$ cat src/rtl/axi_txn_timeout_tracker_pkg.sv
`default_nettype none
// ============================================================================
// Module      : axi_txn_timeout_tracker_pkg
// Description : Shared types, defaults and helpers for the AXI write
//               transaction timeout monitor.
// Revision    : 1.0 - initial release
// ============================================================================
package axi_txn_timeout_tracker_pkg;

   // Default shape of the monitor. The table storage types below are sized
   // from these values, so a configuration change starts here.
   localparam int unsigned DefMaxUniqIds   = 2;
   localparam int unsigned DefMaxTxnsPerId = 4;
   localparam int unsigned DefCntWidth     = 10;
   localparam int unsigned DefPrescalerDiv = 64;
   localparam int unsigned DefAxiIdWidth   = 6;

   localparam int unsigned SlotIdxW = (DefMaxTxnsPerId > 1) ? $clog2(DefMaxTxnsPerId) : 1;
   localparam int unsigned TxnCntW  = $clog2(DefMaxTxnsPerId + 1);

   // One outstanding transaction: remaining ticks plus sticky expiry.
   typedef struct packed {
      logic                   expired;
      logic [DefCntWidth-1:0] cnt;
   } slot_t;

   // One tracked ID with its ring of outstanding transactions.
   typedef struct packed {
      logic                               valid;
      logic [DefAxiIdWidth-1:0]           id;
      logic [TxnCntW-1:0]                 count;
      logic [SlotIdxW-1:0]                head;
      logic [SlotIdxW-1:0]                tail;
      slot_t [DefMaxTxnsPerId-1:0]        slots;
   } entry_t;

   // Ring pointer advance with wrap at an arbitrary depth.
   function automatic logic [SlotIdxW-1:0] ring_inc(input logic [SlotIdxW-1:0] p,
                                                     input int unsigned         depth);
      if (32'(p) + 32'd1 >= depth) return '0;
      else                         return p + 1'b1;
   endfunction

endpackage
`default_nettype wire

$ cat src/rtl/txn_tick_prescaler.sv
`default_nettype none
// ============================================================================
// Module      : txn_tick_prescaler
// Description : Free-running divider producing a one-cycle timeout tick every
//               PrescalerDiv clocks.
// Revision    : 1.0 - initial release
// ============================================================================
module txn_tick_prescaler
   import axi_txn_timeout_tracker_pkg::*;
#(
   parameter int unsigned PrescalerDiv = DefPrescalerDiv
) (
   input  logic clk_i,
   input  logic rst_ni,
   output logic tick_o
);

   localparam int unsigned PreW = $clog2(PrescalerDiv);

   logic [PreW-1:0] cnt_q;
   logic [PreW-1:0] cnt_d;

   assign tick_o = (cnt_q == PreW'(PrescalerDiv - 1));
   assign cnt_d  = tick_o ? '0 : cnt_q + 1'b1;

   // Divider count register, wraps on the tick cycle.
   always_ff @(posedge clk_i or negedge rst_ni) begin
      if (!rst_ni) cnt_q <= '0;
      else         cnt_q <= cnt_d;
   end

endmodule
`default_nettype wire

$ cat src/rtl/axi_txn_timeout_tracker.sv
`default_nettype none
// ============================================================================
// Module      : axi_txn_timeout_tracker
// Description : Passive AXI AW/B monitor. Tracks outstanding writes per ID,
//               counts down a per-transaction budget in prescaled ticks and
//               flags timeouts, untracked AWs and unmatched Bs.
// Revision    : 1.0 - initial release
// ============================================================================
module axi_txn_timeout_tracker
   import axi_txn_timeout_tracker_pkg::*;
#(
   parameter int unsigned MaxUniqIds   = DefMaxUniqIds,
   parameter int unsigned MaxTxnsPerId = DefMaxTxnsPerId,
   parameter int unsigned CntWidth     = DefCntWidth,
   parameter int unsigned PrescalerDiv = DefPrescalerDiv,
   parameter int unsigned AxiIdWidth   = DefAxiIdWidth
) (
   input  logic                  clk_i,
   input  logic                  rst_ni,
   input  logic [CntWidth-1:0]   budget_i,
   input  logic                  aw_valid_i,
   input  logic                  aw_ready_i,
   input  logic [AxiIdWidth-1:0] aw_id_i,
   input  logic                  b_valid_i,
   input  logic                  b_ready_i,
   input  logic [AxiIdWidth-1:0] b_id_i,
   input  logic                  clear_i,
   output logic                  accept_o,
   output logic                  timeout_o,
   output logic [AxiIdWidth-1:0] timeout_id_o,
   output logic                  overflow_o,
   output logic                  unexpected_o,
   output logic                  busy_o
);

   localparam int unsigned EntIdxW = (MaxUniqIds > 1) ? $clog2(MaxUniqIds) : 1;

   entry_t [MaxUniqIds-1:0] ent_q, ent_d;
   logic                    tick;
   logic                    aw_hs, b_hs;
   logic                    aw_hit, b_hit, free_any;
   logic                    aw_fire, b_fire;
   logic [EntIdxW-1:0]      aw_idx, b_idx, free_idx, aw_tgt;
   logic                    ovf_q, unexp_q;

   txn_tick_prescaler #(
      .PrescalerDiv (PrescalerDiv)
   ) u_prescaler (
      .clk_i  (clk_i),
      .rst_ni (rst_ni),
      .tick_o (tick)
   );

   // A slot is occupied when it sits within count positions of the head.
   function automatic logic slot_busy(input entry_t e, input int k);
      int h;
      int off;
      h   = int'(e.head);
      off = (k >= h) ? (k - h) : (k + int'(MaxTxnsPerId) - h);
      return off < int'(e.count);
   endfunction

   // ID lookups for AW and B, plus lowest free entry (descending loop keeps the lowest index).
   always_comb begin
      aw_hit   = 1'b0;
      aw_idx   = '0;
      b_hit    = 1'b0;
      b_idx    = '0;
      free_any = 1'b0;
      free_idx = '0;
      for (int i = MaxUniqIds - 1; i >= 0; i--) begin
         if (ent_q[i].valid && (ent_q[i].id == aw_id_i)) begin
            aw_hit = 1'b1;
            aw_idx = EntIdxW'(i);
         end
         if (ent_q[i].valid && (ent_q[i].id == b_id_i)) begin
            b_hit = 1'b1;
            b_idx = EntIdxW'(i);
         end
         if (!ent_q[i].valid) begin
            free_any = 1'b1;
            free_idx = EntIdxW'(i);
         end
      end
   end

   // Acceptance looks only at registered state, so a same-cycle B cannot open a full entry.
   assign accept_o = aw_hit ? (ent_q[aw_idx].count < TxnCntW'(MaxTxnsPerId)) : free_any;
   assign aw_hs    = aw_valid_i && aw_ready_i;
   assign b_hs     = b_valid_i && b_ready_i;
   assign aw_fire  = aw_hs && accept_o;
   assign b_fire   = b_hs && b_hit;
   assign aw_tgt   = aw_hit ? aw_idx : free_idx;

   // Table update in order: clear, tick, retire head, capture tail, recount.
   always_comb begin
      ent_d = ent_q;
      for (int i = 0; i < MaxUniqIds; i++) begin
         for (int k = 0; k < MaxTxnsPerId; k++) begin
            if (clear_i) ent_d[i].slots[k].expired = 1'b0;
            if (tick && slot_busy(ent_q[i], k)) begin
               if (ent_q[i].slots[k].cnt != '0)
                  ent_d[i].slots[k].cnt = ent_q[i].slots[k].cnt - 1'b1;
               else
                  ent_d[i].slots[k].expired = 1'b1;
            end
         end
      end
      if (b_fire) begin
         ent_d[b_idx].slots[ent_q[b_idx].head] = '0;
         ent_d[b_idx].head = ring_inc(ent_q[b_idx].head, MaxTxnsPerId);
      end
      if (aw_fire) begin
         ent_d[aw_tgt].slots[ent_q[aw_tgt].tail].expired = 1'b0;
         ent_d[aw_tgt].slots[ent_q[aw_tgt].tail].cnt     = budget_i;
         ent_d[aw_tgt].tail = ring_inc(ent_q[aw_tgt].tail, MaxTxnsPerId);
         ent_d[aw_tgt].id   = aw_id_i;
      end
      for (int i = 0; i < MaxUniqIds; i++) begin
         if ((aw_fire && int'(aw_tgt) == i) && !(b_fire && int'(b_idx) == i))
            ent_d[i].count = ent_q[i].count + 1'b1;
         else if (!(aw_fire && int'(aw_tgt) == i) && (b_fire && int'(b_idx) == i))
            ent_d[i].count = ent_q[i].count - 1'b1;
         ent_d[i].valid = (ent_d[i].count != '0);
      end
   end

   // ID table register.
   always_ff @(posedge clk_i or negedge rst_ni) begin
      if (!rst_ni) ent_q <= '0;
      else         ent_q <= ent_d;
   end

   // Sticky error flags; a new error event takes priority over clear.
   always_ff @(posedge clk_i or negedge rst_ni) begin
      if (!rst_ni) begin
         ovf_q   <= 1'b0;
         unexp_q <= 1'b0;
      end else begin
         if (aw_hs && !accept_o) ovf_q <= 1'b1;
         else if (clear_i)       ovf_q <= 1'b0;
         if (b_hs && !b_hit)     unexp_q <= 1'b1;
         else if (clear_i)       unexp_q <= 1'b0;
      end
   end

   // Timeout reporting (lowest entry wins) and busy summary.
   always_comb begin
      timeout_o    = 1'b0;
      timeout_id_o = '0;
      busy_o       = 1'b0;
      for (int i = MaxUniqIds - 1; i >= 0; i--) begin
         busy_o = busy_o | ent_q[i].valid;
         for (int k = 0; k < MaxTxnsPerId; k++) begin
            if (ent_q[i].slots[k].expired) begin
               timeout_o    = 1'b1;
               timeout_id_o = ent_q[i].id;
            end
         end
      end
   end

   assign overflow_o   = ovf_q;
   assign unexpected_o = unexp_q;

endmodule
`default_nettype wire

$ cat config.mk
export PLATFORM = asap7
export DESIGN_NAME = axi_txn_timeout_tracker
export DESIGN_NICKNAME = d
export VERILOG_FILES = /design/src/rtl/axi_txn_timeout_tracker_pkg.sv /design/src/rtl/txn_tick_prescaler.sv /design/src/rtl/axi_txn_timeout_tracker.sv
export SDC_FILE = /design/constraint.sdc
export NUM_CORES = 1
export LEC_CHECK = 0
export BUFFER_PORTS_ARGS = -buffer_cell BUFx2_ASAP7_75t_R
export CAP_MARGIN = 20
export CORE_ASPECT_RATIO = 0.6
export CORE_MARGIN = 1.5
export CORE_UTILIZATION = 45
export CORNER = BC
export DETAILED_ROUTE_END_ITERATION = 7
export GPL_TIMING_DRIVEN = 0
export SYNTH_ARGS = -nofsm -noshare
export SYNTH_HDL_FRONTEND = slang
export SYNTH_SLANG_ARGS = --single-unit
$ cat constraint.sdc
# times in ps, capacitances in fF
create_clock -name clk_i -period 370 [get_ports clk_i]
set_clock_uncertainty 5 [all_clocks]
set_input_delay 92.5 -clock clk_i [delete_from_list [all_inputs] [get_ports clk_i]]
set_output_delay 92.5 -clock clk_i [all_outputs]
set_load 1 [all_outputs]
==> results of run 1 <==
worst reg2reg max path, stage by stage, from the launching register on:
cell,delay [ps]
DFFASRHQNx1,44
BUFx3,19
BUFx3,16
XOR2x2,26
AND4x1,23
AND4x1,35
NAND2x1,22
OA21x2,25
OR3x1,23
BUFx3,21
OA211x2,31
AO21x2,18
routing by layer:
metal | track usage | vias to the layer above | part of all wire
M3 | 0.1521 | 523 | 0.42
M1 | - | 3079 | -
M6 | 0 | 0 | 0
M2 | 0.2424 | 4858 | 0.45
M7 | 0 | - | 0
M5 | 0.01841 | 0 | 0.021
M4 | 0.02954 | 60 | 0.10
state kept, by name, indices dropped and copies added, names as in the netlist:
signal and count:
overflow_o 1, ent_q 116, u_prescaler.cnt_q 6, unexpected_o 1
path summary, 6_finish.rpt:
path	end	slack, ps	depth (start not counted)
worst min-delay path	ent_q[23]	33	1
worst max register to register	ent_q[18]	51	11
worst min register to register	overflow_o	34	1
min in group clk_i	overflow_o	34	1
max in group asynchronous	ent_q[109]	211	3
worst max-delay path	accept_o	8	8
kinds of logic after synthesis:
family	count (synthesis)	synth area share
flip-flops	124	0.4143
AND/OR/NAND/NOR	301	0.2442
other	1	0.0003856
buffers and inverters	82	0.04498
AO/OA/AOI/OAI	201	0.1874
XOR/XNOR	76	0.1076
adder cells (fa/ha/maj)	1	0.001157
cell usage in the layout (no fill, tap or decap), drive strengths merged:
| master | netlist | layout |
|---|---|---|
| AND2 | 40 | 40 |
| AND3 | 96 | 96 |
| AND4 | 36 | 36 |
| AND5 | 14 | 14 |
| AO21 | 99 | 99 |
| AO221 | 3 | 3 |
| AO32 | 7 | 7 |
| AOI21 | 15 | 15 |
| AOI211 | 8 | 8 |
| BUF | 42 | 124 |
| DFFASRHQN | 124 | 124 |
| INV | 40 | 43 |
| MAJ | 1 | 1 |
| NAND2 | 39 | 39 |
| NOR2 | 33 | 33 |
| NOR3 | 1 | 1 |
| OA21 | 20 | 20 |
| OA211 | 36 | 36 |
| OA22 | 2 | 2 |
| OA31 | 2 | 2 |
| OAI21 | 7 | 7 |
| OAI22 | 2 | 2 |
| OR2 | 13 | 13 |
| OR3 | 16 | 16 |
| OR4 | 11 | 11 |
| OR5 | 2 | 2 |
| TIEHI | 1 | 124 |
| XNOR2 | 59 | 59 |
| XOR2 | 17 | 17 |
metrics by stage:
step	std cells	utilization	area, µm²	setup WS (ps)	hold WS [ps]
finish	1084	0.5294	131.6	7.767	32.86
global route	1084	0.5294	131.6	0.4911	29.25
CTS	1075	0.5262	130.8	1.495	32.06
detailed placement	1040	0.5025	125.0	14.07	34.20
global placement	1038	0.4999	124.3	15.43	34.16
floorplan	909	-	118.8	56.77	32.00
power by group:
group | total (mW) | internal, mW | switching (mW)
combinational | 1.09 | 0.619 | 0.470
sequential | 0.792 | 0.623 | 0.169
clock | 0.609 | 0.400 | 0.209
cell type report:
class / count / area share
buffer: 42 / 0.02547
clock buffer: 28 / 0.04043
inverter: 40 / 0.01329
clock inverter: 3 / 0.001661
tap: 90 / 0.01994
tie: 124 / 0.04120
multi-input combinational: 579 / 0.4656
sequential: 124 / 0.3571
timing repair buffer: 54 / 0.03533
repair_timing:
| action | 4_1_cts | 5_1_grt |
|---|---|---|
| gates resized for setup | 0 | 1 |
| pin swaps | 1 | 8 |
| setup buffers | 4 | 9 |
| setup endpoints to repair | 1 | 1 |
| cloned | 0 | 0 |
==> qor.yml, run 1 <==
run_status:
  status: "finished, final reports clean"
floorplan:
  row_count: 45
  start_util: 0.4562
  die_h_um: 15.30
  core_area_um2: 248.7
  die_area_um2: 359.5
  die_w_um: 23.50
  io_pins: 40
worst_setup_path:
  cp_max_fo: 5
  arrival_ps: 265
  max_stage_delay_ps: 57
  cp.buffers_inverters: 2
  critPathKind: "reg2out"
  crit_path_start: "ent_q[110]"
  crit_required_ps: 273
  worst_setup_path_end_kind: "output pin"
  cp_top_family: "simple AND/OR/NAND/NOR gates"
  cp_slowest_cell: "DFFASRHQNx1"
  r2r-start: "ent_q[114]"
  cp_cell_sequence: "NOR2x1 > OR5x1 > OR2x6 > INVx1 > OR3x1 > OA21x2 > AO21x1 > BUFx3"
  crit_path_start_kind: "flip-flop"
detailed_routing:
  drc: 0
  drt-total-wl_um: 2677
  dr_wl_m3_um: 1130
  wl_m4_um: 273
  ant_nets: 0
  vias_per_cell: 7.860
  first_pass_iters: 3
  vias: 8520
  wl_per_cell_um: 2.470
  routedLengthm2_um: 1218
  drt_iter0_drc: 189
job:
  drv_cap: 0
clocking:
  max-clock-path-buffers: 2
  htreeDepth: 4
  holdBufCountCts: 0
  clk_latency_ps: 67
  cts_root_buffer: "BUFx4"
  clock-sinks: 124
  clk_pin_slew_ps: 11
  numCtsBuffers: 17
  cts_tree: "built"
yosys:
  yosys.area.top_type: "DFFASRHQNx1"
  ys_top_cells_by_area: "DFFASRHQNx1 (41%), XNOR2x2 (8.2%), AND3x1 (7.4%)"
  synth_common_cells: "DFFASRHQNx1 (124), AND3x1 (96), AO21x1 (91)"
  ys_types: 36
  synth_seq_area_share: 0.4143
  yosysTopAreaCellShare: 0.4143
  synthFlopType: "DFFASRHQNx1"
  syn_area_per_cell_um2: 0.1443
  yosysWarnings: 1
  synth_most_common_cell: "DFFASRHQNx1"
  netlist_area_um2: 113.4
  synth-async-reset-ratio: 1.000
  ys_ff_latch: 124
  synth_cells: 786
timing:
  fin_crit_ps: 362.2
  final-max-slew-violation-count: 0
  finalHoldViolCount: 0
  finalCritPeriodShare: 0.9790
  finalSetupViolations: 0
  slew_headroom: 0.6288
  rsz0062_at_grt: "no"
  worst_slew_pin_slew_ps: 118.8
  max_freq_ghz: 2.761
  setup-tns-final_ps: 0
final_layout:
  diodes: 0
  fin_nets: 1011
  multiInputGateArea_um2: 61.29
  syn_to_final_growth_pct: 16.04
  final-seq-area_um2: 47.01
  drive_gt1_frac: 0.3260
  nFillCells: 1348
worst_hold_path:
  hp-class: "in2async"
placement:
  gp_congestion: 0.5791
  dpl.hpwl_um: 1855
  port_buffers: 39
power_and_ir_drop:
  power_mw: 2.491
  p_leak_nw: 77.11
  power_density_nw_per_um2: 18920
  peakVddDrop_mv: 6.514
grt:
  grtUsageTotal: 0.09000
  grt_pass1_wl_um: 3982
  overflow: 0
  grt_pass1_vias: 7170
  grt_max_degree: 50
No activity file was read; power rests on OpenSTA's default activity.
==> run 2, diff against run 1 <==
- CORE_MARGIN: 1.5 -> default
- SYNTH_HIERARCHICAL: default -> 1
- SYNTH_MINIMUM_KEEP_SIZE: default -> 0
==> qor.yml, run 2 <==
final_layout:
  final_cell_mix: "DFFASRHQNx1 (124), TIEHIx1 (124), BUFx2 (71), AND3x1 (70), XNOR2x2 (63)"
  fin_nets: 1032  # +2.1%
  final_util: 0.5264  # -0.002972
  syn_to_final_growth_pct: 14.43
  drive_gt1_frac: 0.3639  # +0.03795
  largest_register_ffs: 116  # unchanged
  largestRegisters: "ent_q (116), u_prescaler/cnt_q (6)"
  diodes: 0  # unchanged
  regMostFlops: "ent_q"
timing:
  final-max-slew-violation-count: 0  # unchanged
  finalSetupViolations: 0  # unchanged
  slew_headroom: 0.6872  # +0.05839
  finalCritPeriodShare: 0.9590  # -0.01998
  max_freq_ghz: 2.818  # +2.1%
  setup-tns-final_ps: 0  # unchanged
  worst_slew_pin_slew_ps: 100.1  # -18.68 ps
  fin_crit_ps: 354.8  # -7.391 ps
  finalHoldViolCount: 0  # unchanged
  rsz0062_at_grt: "no"
worst_setup_path:
  max_stage_delay_ps: 58  # about the same
  reg2reg_to: "ent_q[84]"
  cp_max_fo: 5  # unchanged
  arrival_ps: 257  # -7 ps
  cp_slowest_cell: "DFFASRHQNx1"
  critPathCapture: "accept_o"
  r2r_slack_ps: 50  # about the same
  crit_path_start: "ent_q[110]"
  r2r_cells: 8  # -3
  cp_cell_sequence: "AO22x1 > OR4x1 > OR3x1 > AOI21x1 > OR2x2 > BUFx2"
  r2r-start: "u_prescaler/cnt_q[1]"
  critPathKind: "reg2out"
  worst_setup_path_end_kind: "output pin"
  crit_path_start_kind: "flip-flop"
  crit_required_ps: 273  # about the same
yosys:
  yosysWarnings: 33  # +32
  synth_simple_gate_area_frac: 0.2078  # -0.03634
  yosys.area.top_type: "DFFASRHQNx1"
  synth_comb_area_leader: "compound AO/OA/AOI/OAI gates"
  synth_seq_area_share: 0.3916  # -0.02270
  netlist_area_um2: 120.0  # +5.8%
  synth_compound_area_frac: 0.2478  # +0.06043
  syn_area_per_cell_um2: 0.1464  # +1.4%
  synth-async-reset-ratio: 1.000  # unchanged
  synth_cells: 820  # +4.3%
  ys_ff_latch: 124  # unchanged
  ys_top_cells_by_area: "DFFASRHQNx1 (39%), XNOR2x2 (8.4%), AND3x1 (5.1%)"
  synthXorXnorAreaFrac: 0.1046  # -0.002978
  yosysTopAreaCellShare: 0.3916  # -0.02270
  synth_most_common_cell: "DFFASRHQNx1"
  synth_common_cells: "DFFASRHQNx1 (124), AND3x1 (70), XNOR2x2 (63)"
  synthFlopType: "DFFASRHQNx1"
  synthAdderAreaFrac: 0.002187  # +0.001030
  ys_types: 42  # +17%
clocking:
  postCtsSetupRepairBufs: 0  # -4
  max-clock-path-buffers: 2  # unchanged
  cts_root_buffer: "BUFx4"
  holdBufCountCts: 0  # unchanged
  clk_latency_ps: 67  # about the same
  clock-sinks: 124  # unchanged
  clk_pin_slew_ps: 11  # about the same
  numCtsBuffers: 17  # unchanged
  cts_tree: "built"
  htreeDepth: 4  # unchanged
  postCtsResizedCells: 0  # unchanged
run_status:
  status: "finished, final reports clean"
worst_hold_path:
  hp-class: "in2async"
power_and_ir_drop:
  peakVddDrop_mv: 3.876  # -41%
  p_int_mw: 1.242  # -24%
  power_density_nw_per_um2: 13730  # -27%
  p_leak_nw: 80.88  # +4.9%
  pwr-share-clk: 0.322  # +0.078
  swShare: 0.3414  # +0.0006754
  p_sw_mw: 0.6439  # -24%
  p_seq_frac: 0.309  # -0.009
  combPwrFrac: 0.369  # -0.068
grt:
  grt_pass1_wl_um: 4247  # +6.7%
  grt_pass1_vias: 7542  # +5.2%
  grtUsageTotal: 0.1031  # +0.01314
  overflow: 0  # unchanged
  grt_max_degree: 52  # +4.0%
floorplan:
  die_h_um: 14.65  # -4.2%
  start_util: 0.4600  # +0.003814
  row_count: 46  # +2.2%
  io_pins: 40  # unchanged
  die_w_um: 23.08  # -1.8%
  die_area_um2: 338.2  # -5.9%
  core_area_um2: 260.9  # +4.9%
placement:
  port_buffers: 39  # unchanged
  dpl.hpwl_um: 2013  # +8.5%
  gp_congestion: 0.5705  # -1.5%
detailed_routing:
  vias_per_cell: 8.150  # +3.7%
  drc: 0  # unchanged
  wl_per_cell_um: 2.550  # +3.2%
  drt-total-wl_um: 2820  # +5.3%
  first_pass_iters: 4  # +1
  ant_nets: 0  # unchanged
  drt_iter0_drc: 249  # +32%
  vias: 9014  # +5.8%
job:
  drv_cap: 0  # unchanged
## run 2: worst min-delay path by stage
| stage | startpoint | to | slack [ps] |
|---|---|---|---|
| 6_report | rst_ni | ent_q[111] | 32 |
| 3_3_place_gp | overflow_o | overflow_o | 34 |
| 4_1_cts | rst_ni | ent_q[111] | 29 |
| 3_5_place_dp | overflow_o | overflow_o | 34 |
| 5_1_grt | rst_ni | ent_q[111] | 29 |
| 2_1_floorplan | overflow_o | overflow_o | 32 |
## run 2: routing by layer
metal	up-vias	routed length (µm)	global-route usage
M1	3215	-	-
M2	5231	1303	0.2866
M7	-	0	0
M5	0	57	0.02266
M6	0	0	0
M4	59	243	0.02756
M3	509	1215	0.1721
## run 2: layout make-up
class / instances / area (µm²)
tie cells: 124 / 5.424
multi-input cells: 604 / 67.51
clock inverters: 3 / 0.2333
inverters: 48 / 2.100
plain buffers: 42 / 3.324
flip-flops and latches: 124 / 47.01
fillers: 1369 / 123.6
repair buffers: 42 / 3.820
clock buffers: 27 / 5.249
well taps: 92 / 2.683
## run 2: critical path, delay by kind of cell (launching register included)
family | cells | cell delay (ps)
AND/OR/NAND/NOR | 3 | 82
flip-flops | 1 | 58
AO/OA/AOI/OAI | 2 | 36
buffers and inverters | 1 | 14
## run 2: cells by family (layout without fill, tap and decap cells)
logic type	Yosys count	in the layout
AND/OR/NAND/NOR	262	262
buffers and inverters	90	162
adder cells (fa/ha/maj)	2	2
flip-flops	124	124
other	2	124
AO/OA/AOI/OAI	262	262
XOR/XNOR	78	78
## run 2: stage by stage
stage	power, mW	std cells	instance area (µm²)	worst slack [ps]	hold slack, ps
2_1_floorplan	1.174	942	125.4	62.97	32.00
3_3_place_gp	1.272	1073	130.9	23.39	33.91
3_5_place_dp	1.278	1076	131.9	23.57	33.67
4_1_cts	1.884	1106	137.3	13.22	29.50
5_1_grt	1.946	1106	137.3	5.580	28.52
6_report	1.886	1106	137.3	15.16	32.21
## run 2: power groups by stage
| stage | clock network [mW] | registers, mW | logic (mW) |
|---|---|---|---|
| floorplan | 0 | 0.577 | 0.597 |
| global placement | 0 | 0.591 | 0.681 |
| detailed placement | 0 | 0.589 | 0.689 |
| CTS | 0.611 | 0.583 | 0.691 |
| global route | 0.632 | 0.590 | 0.724 |
| finish | 0.607 | 0.583 | 0.695 |
==> run 3, diff against run 2 <==
- PLACE_DENSITY_LB_ADDON: default -> 0.2
==> qor.yml, run 3 (same netlist as run 2, synthesis figures left out) <==
run_status:
  status: "finished, final reports clean"
floorplan:
  row_count: 46  # unchanged
  start_util: 0.4600  # unchanged
  die_area_um2: 338.2  # unchanged
  die_w_um: 23.08  # unchanged
  io_pins: 40  # unchanged
  die_h_um: 14.65  # unchanged
  core_area_um2: 260.9  # unchanged
grt:
  grt_pass1_vias: 7517  # -0.33%
  grt_pass1_wl_um: 4244  # about the same
  overflow: 0  # unchanged
  grtUsageTotal: 0.1025  # -0.0006725
  grt_max_degree: 52  # unchanged
clocking:
  clk_latency_ps: 67  # about the same
  htreeDepth: 4  # unchanged
  cts_tree: "built"
  clock-sinks: 124  # unchanged
  max-clock-path-buffers: 2  # unchanged
  holdBufCountCts: 0  # unchanged
  cts_root_buffer: "BUFx4"
  clk_pin_slew_ps: 12  # about the same
  postCtsResizedCells: 0  # unchanged
  postCtsSetupRepairBufs: 0  # unchanged
  numCtsBuffers: 17  # unchanged
final_layout:
  largestRegisters: "ent_q (116), u_prescaler/cnt_q (6)"
  nFillCells: 1372  # +0.22%
  diodes: 0  # unchanged
  largest_register_ffs: 116  # unchanged
  syn_to_final_growth_pct: 14.02
  final-seq-area_um2: 47.01  # unchanged
  regMostFlops: "ent_q"
  final_cell_mix: "DFFASRHQNx1 (124), TIEHIx1 (124), BUFx2 (71), AND3x1 (70), XNOR2x2 (63)"
  fin_nets: 1031  # -0.097%
  fin_cells: 1107  # +0.090%
  drive_gt1_frac: 0.3645  # +0.0006267
  multiInputGateArea_um2: 67.51  # unchanged
placement:
  port_buffers: 39  # unchanged
  dp.cells: 1075  # -0.093%
  gp_congestion: 0.5754  # +0.86%
  dpl.hpwl_um: 2019  # +0.30%
worst_setup_path:
  arrival_ps: 259  # +2 ps
  r2r_slack_ps: 55  # +5 ps
  critPathKind: "reg2out"
  max_stage_delay_ps: 58  # about the same
  cp_top_family: "simple AND/OR/NAND/NOR gates"
  worst_setup_path_end_kind: "output pin"
  cp_max_fo: 5  # unchanged
  crit_path_start_kind: "flip-flop"
  cp_slowest_cell: "DFFASRHQNx1"
  cp_cell_sequence: "AO22x1 > OR4x1 > OR3x1 > AOI21x1 > OR2x2 > BUFx2"
  crit_required_ps: 273  # about the same
  cp.buffers_inverters: 1  # unchanged
timing:
  worst_slew_pin_slew_ps: 114.0  # +13.90 ps
  finalSetupViolations: 0  # unchanged
  finalHoldViolCount: 0  # unchanged
  finalCritPeriodShare: 0.9645  # +0.005449
  rsz0062_at_grt: "no"
  final-max-slew-violation-count: 0  # unchanged
  slew_headroom: 0.6437  # -0.04344
  setup-tns-final_ps: 0  # unchanged
  fin_crit_ps: 356.9  # +2.016 ps
  max_freq_ghz: 2.802  # -0.56%
power_and_ir_drop:
  power_density_nw_per_um2: 13620  # -0.79%
  p_leak_nw: 80.31  # -0.70%
  peakVddDrop_mv: 4.175  # +7.7%
detailed_routing:
  drc: 0  # unchanged
  drt_iter0_drc: 195  # -22%
  vias_per_cell: 8.066  # -1.0%
  drt-total-wl_um: 2818  # about the same
  ant_nets: 0  # unchanged
  wl_per_cell_um: 2.546  # -0.16%
  vias: 8929  # -0.94%
  first_pass_iters: 4  # unchanged
worst_hold_path:
  hp-class: "in2async"
job:
  drv_cap: 0  # unchanged
-- run 3: power breakdown --
part | total (mW) | internal, mW | switching, mW
Clock | 0.587 | 0.362 | 0.226
Combinational | 0.692 | 0.361 | 0.331
Sequential | 0.585 | 0.483 | 0.102
-- run 3: worst register-to-register path, delay by kind of cell (launching register included) --
family | cells | stage delay [ps]
xor+xnor | 1 | 22
buf+inv | 1 | 32
compound gates | 3 | 80
simple gates | 3 | 101
flops | 1 | 57
-- run 3: area by class of cell --
cell class,count,area share
well taps,92,0.01960
tie cells,124,0.03963
clock buffers,24,0.03409
clock inverters,8,0.004688
repair buffers,41,0.02557
plain buffers,42,0.02429
flip-flops and latches,124,0.3435
multi-input cells,604,0.4933
inverters,48,0.01534
-- run 3: per-stage QoR --
step | util | total power, mW | worst slack [ps] | hold slack (ps) | instance area, µm²
5_1_grt | 0.5245 | 1.922 | 2.446 | 27.76 | 136.8
6_report | 0.5245 | 1.864 | 13.14 | 30.39 | 136.8
3_5_place_dp | 0.5042 | 1.278 | 23.54 | 33.76 | 131.5
2_1_floorplan | - | 1.174 | 62.97 | 32.00 | 125.4
4_1_cts | 0.5245 | 1.862 | 13.55 | 26.80 | 136.8
3_3_place_gp | 0.5017 | 1.271 | 25.56 | 33.58 | 130.9
-- run 3: metal layers --
metal / wire length [µm] / up-vias / GRT usage
M1: - / 3214 / -
M2: 1248 / 5106 / 0.2839
M3: 1201 / 558 / 0.1694
M4: 314 / 51 / 0.03088
M5: 53 / 0 / 0.02180
M6: 0 / 0 / 0
M7: 0 / - / 0
-- run 3: worst paths after layout --
| path | from | endpoint | depth (start not counted) |
|---|---|---|---|
| worst max-delay path | ent_q[110] | accept_o | 6 |
| worst min register to register | overflow_o | overflow_o | 1 |
| worst min-delay path | rst_ni | ent_q[67] | 1 |
| worst max register to register | u_prescaler/cnt_q[0] | ent_q[84] | 8 |
| min in group clk_i | overflow_o | overflow_o | 1 |
| max in group asynchronous | rst_ni | u_prescaler/cnt_q[4] | 3 |
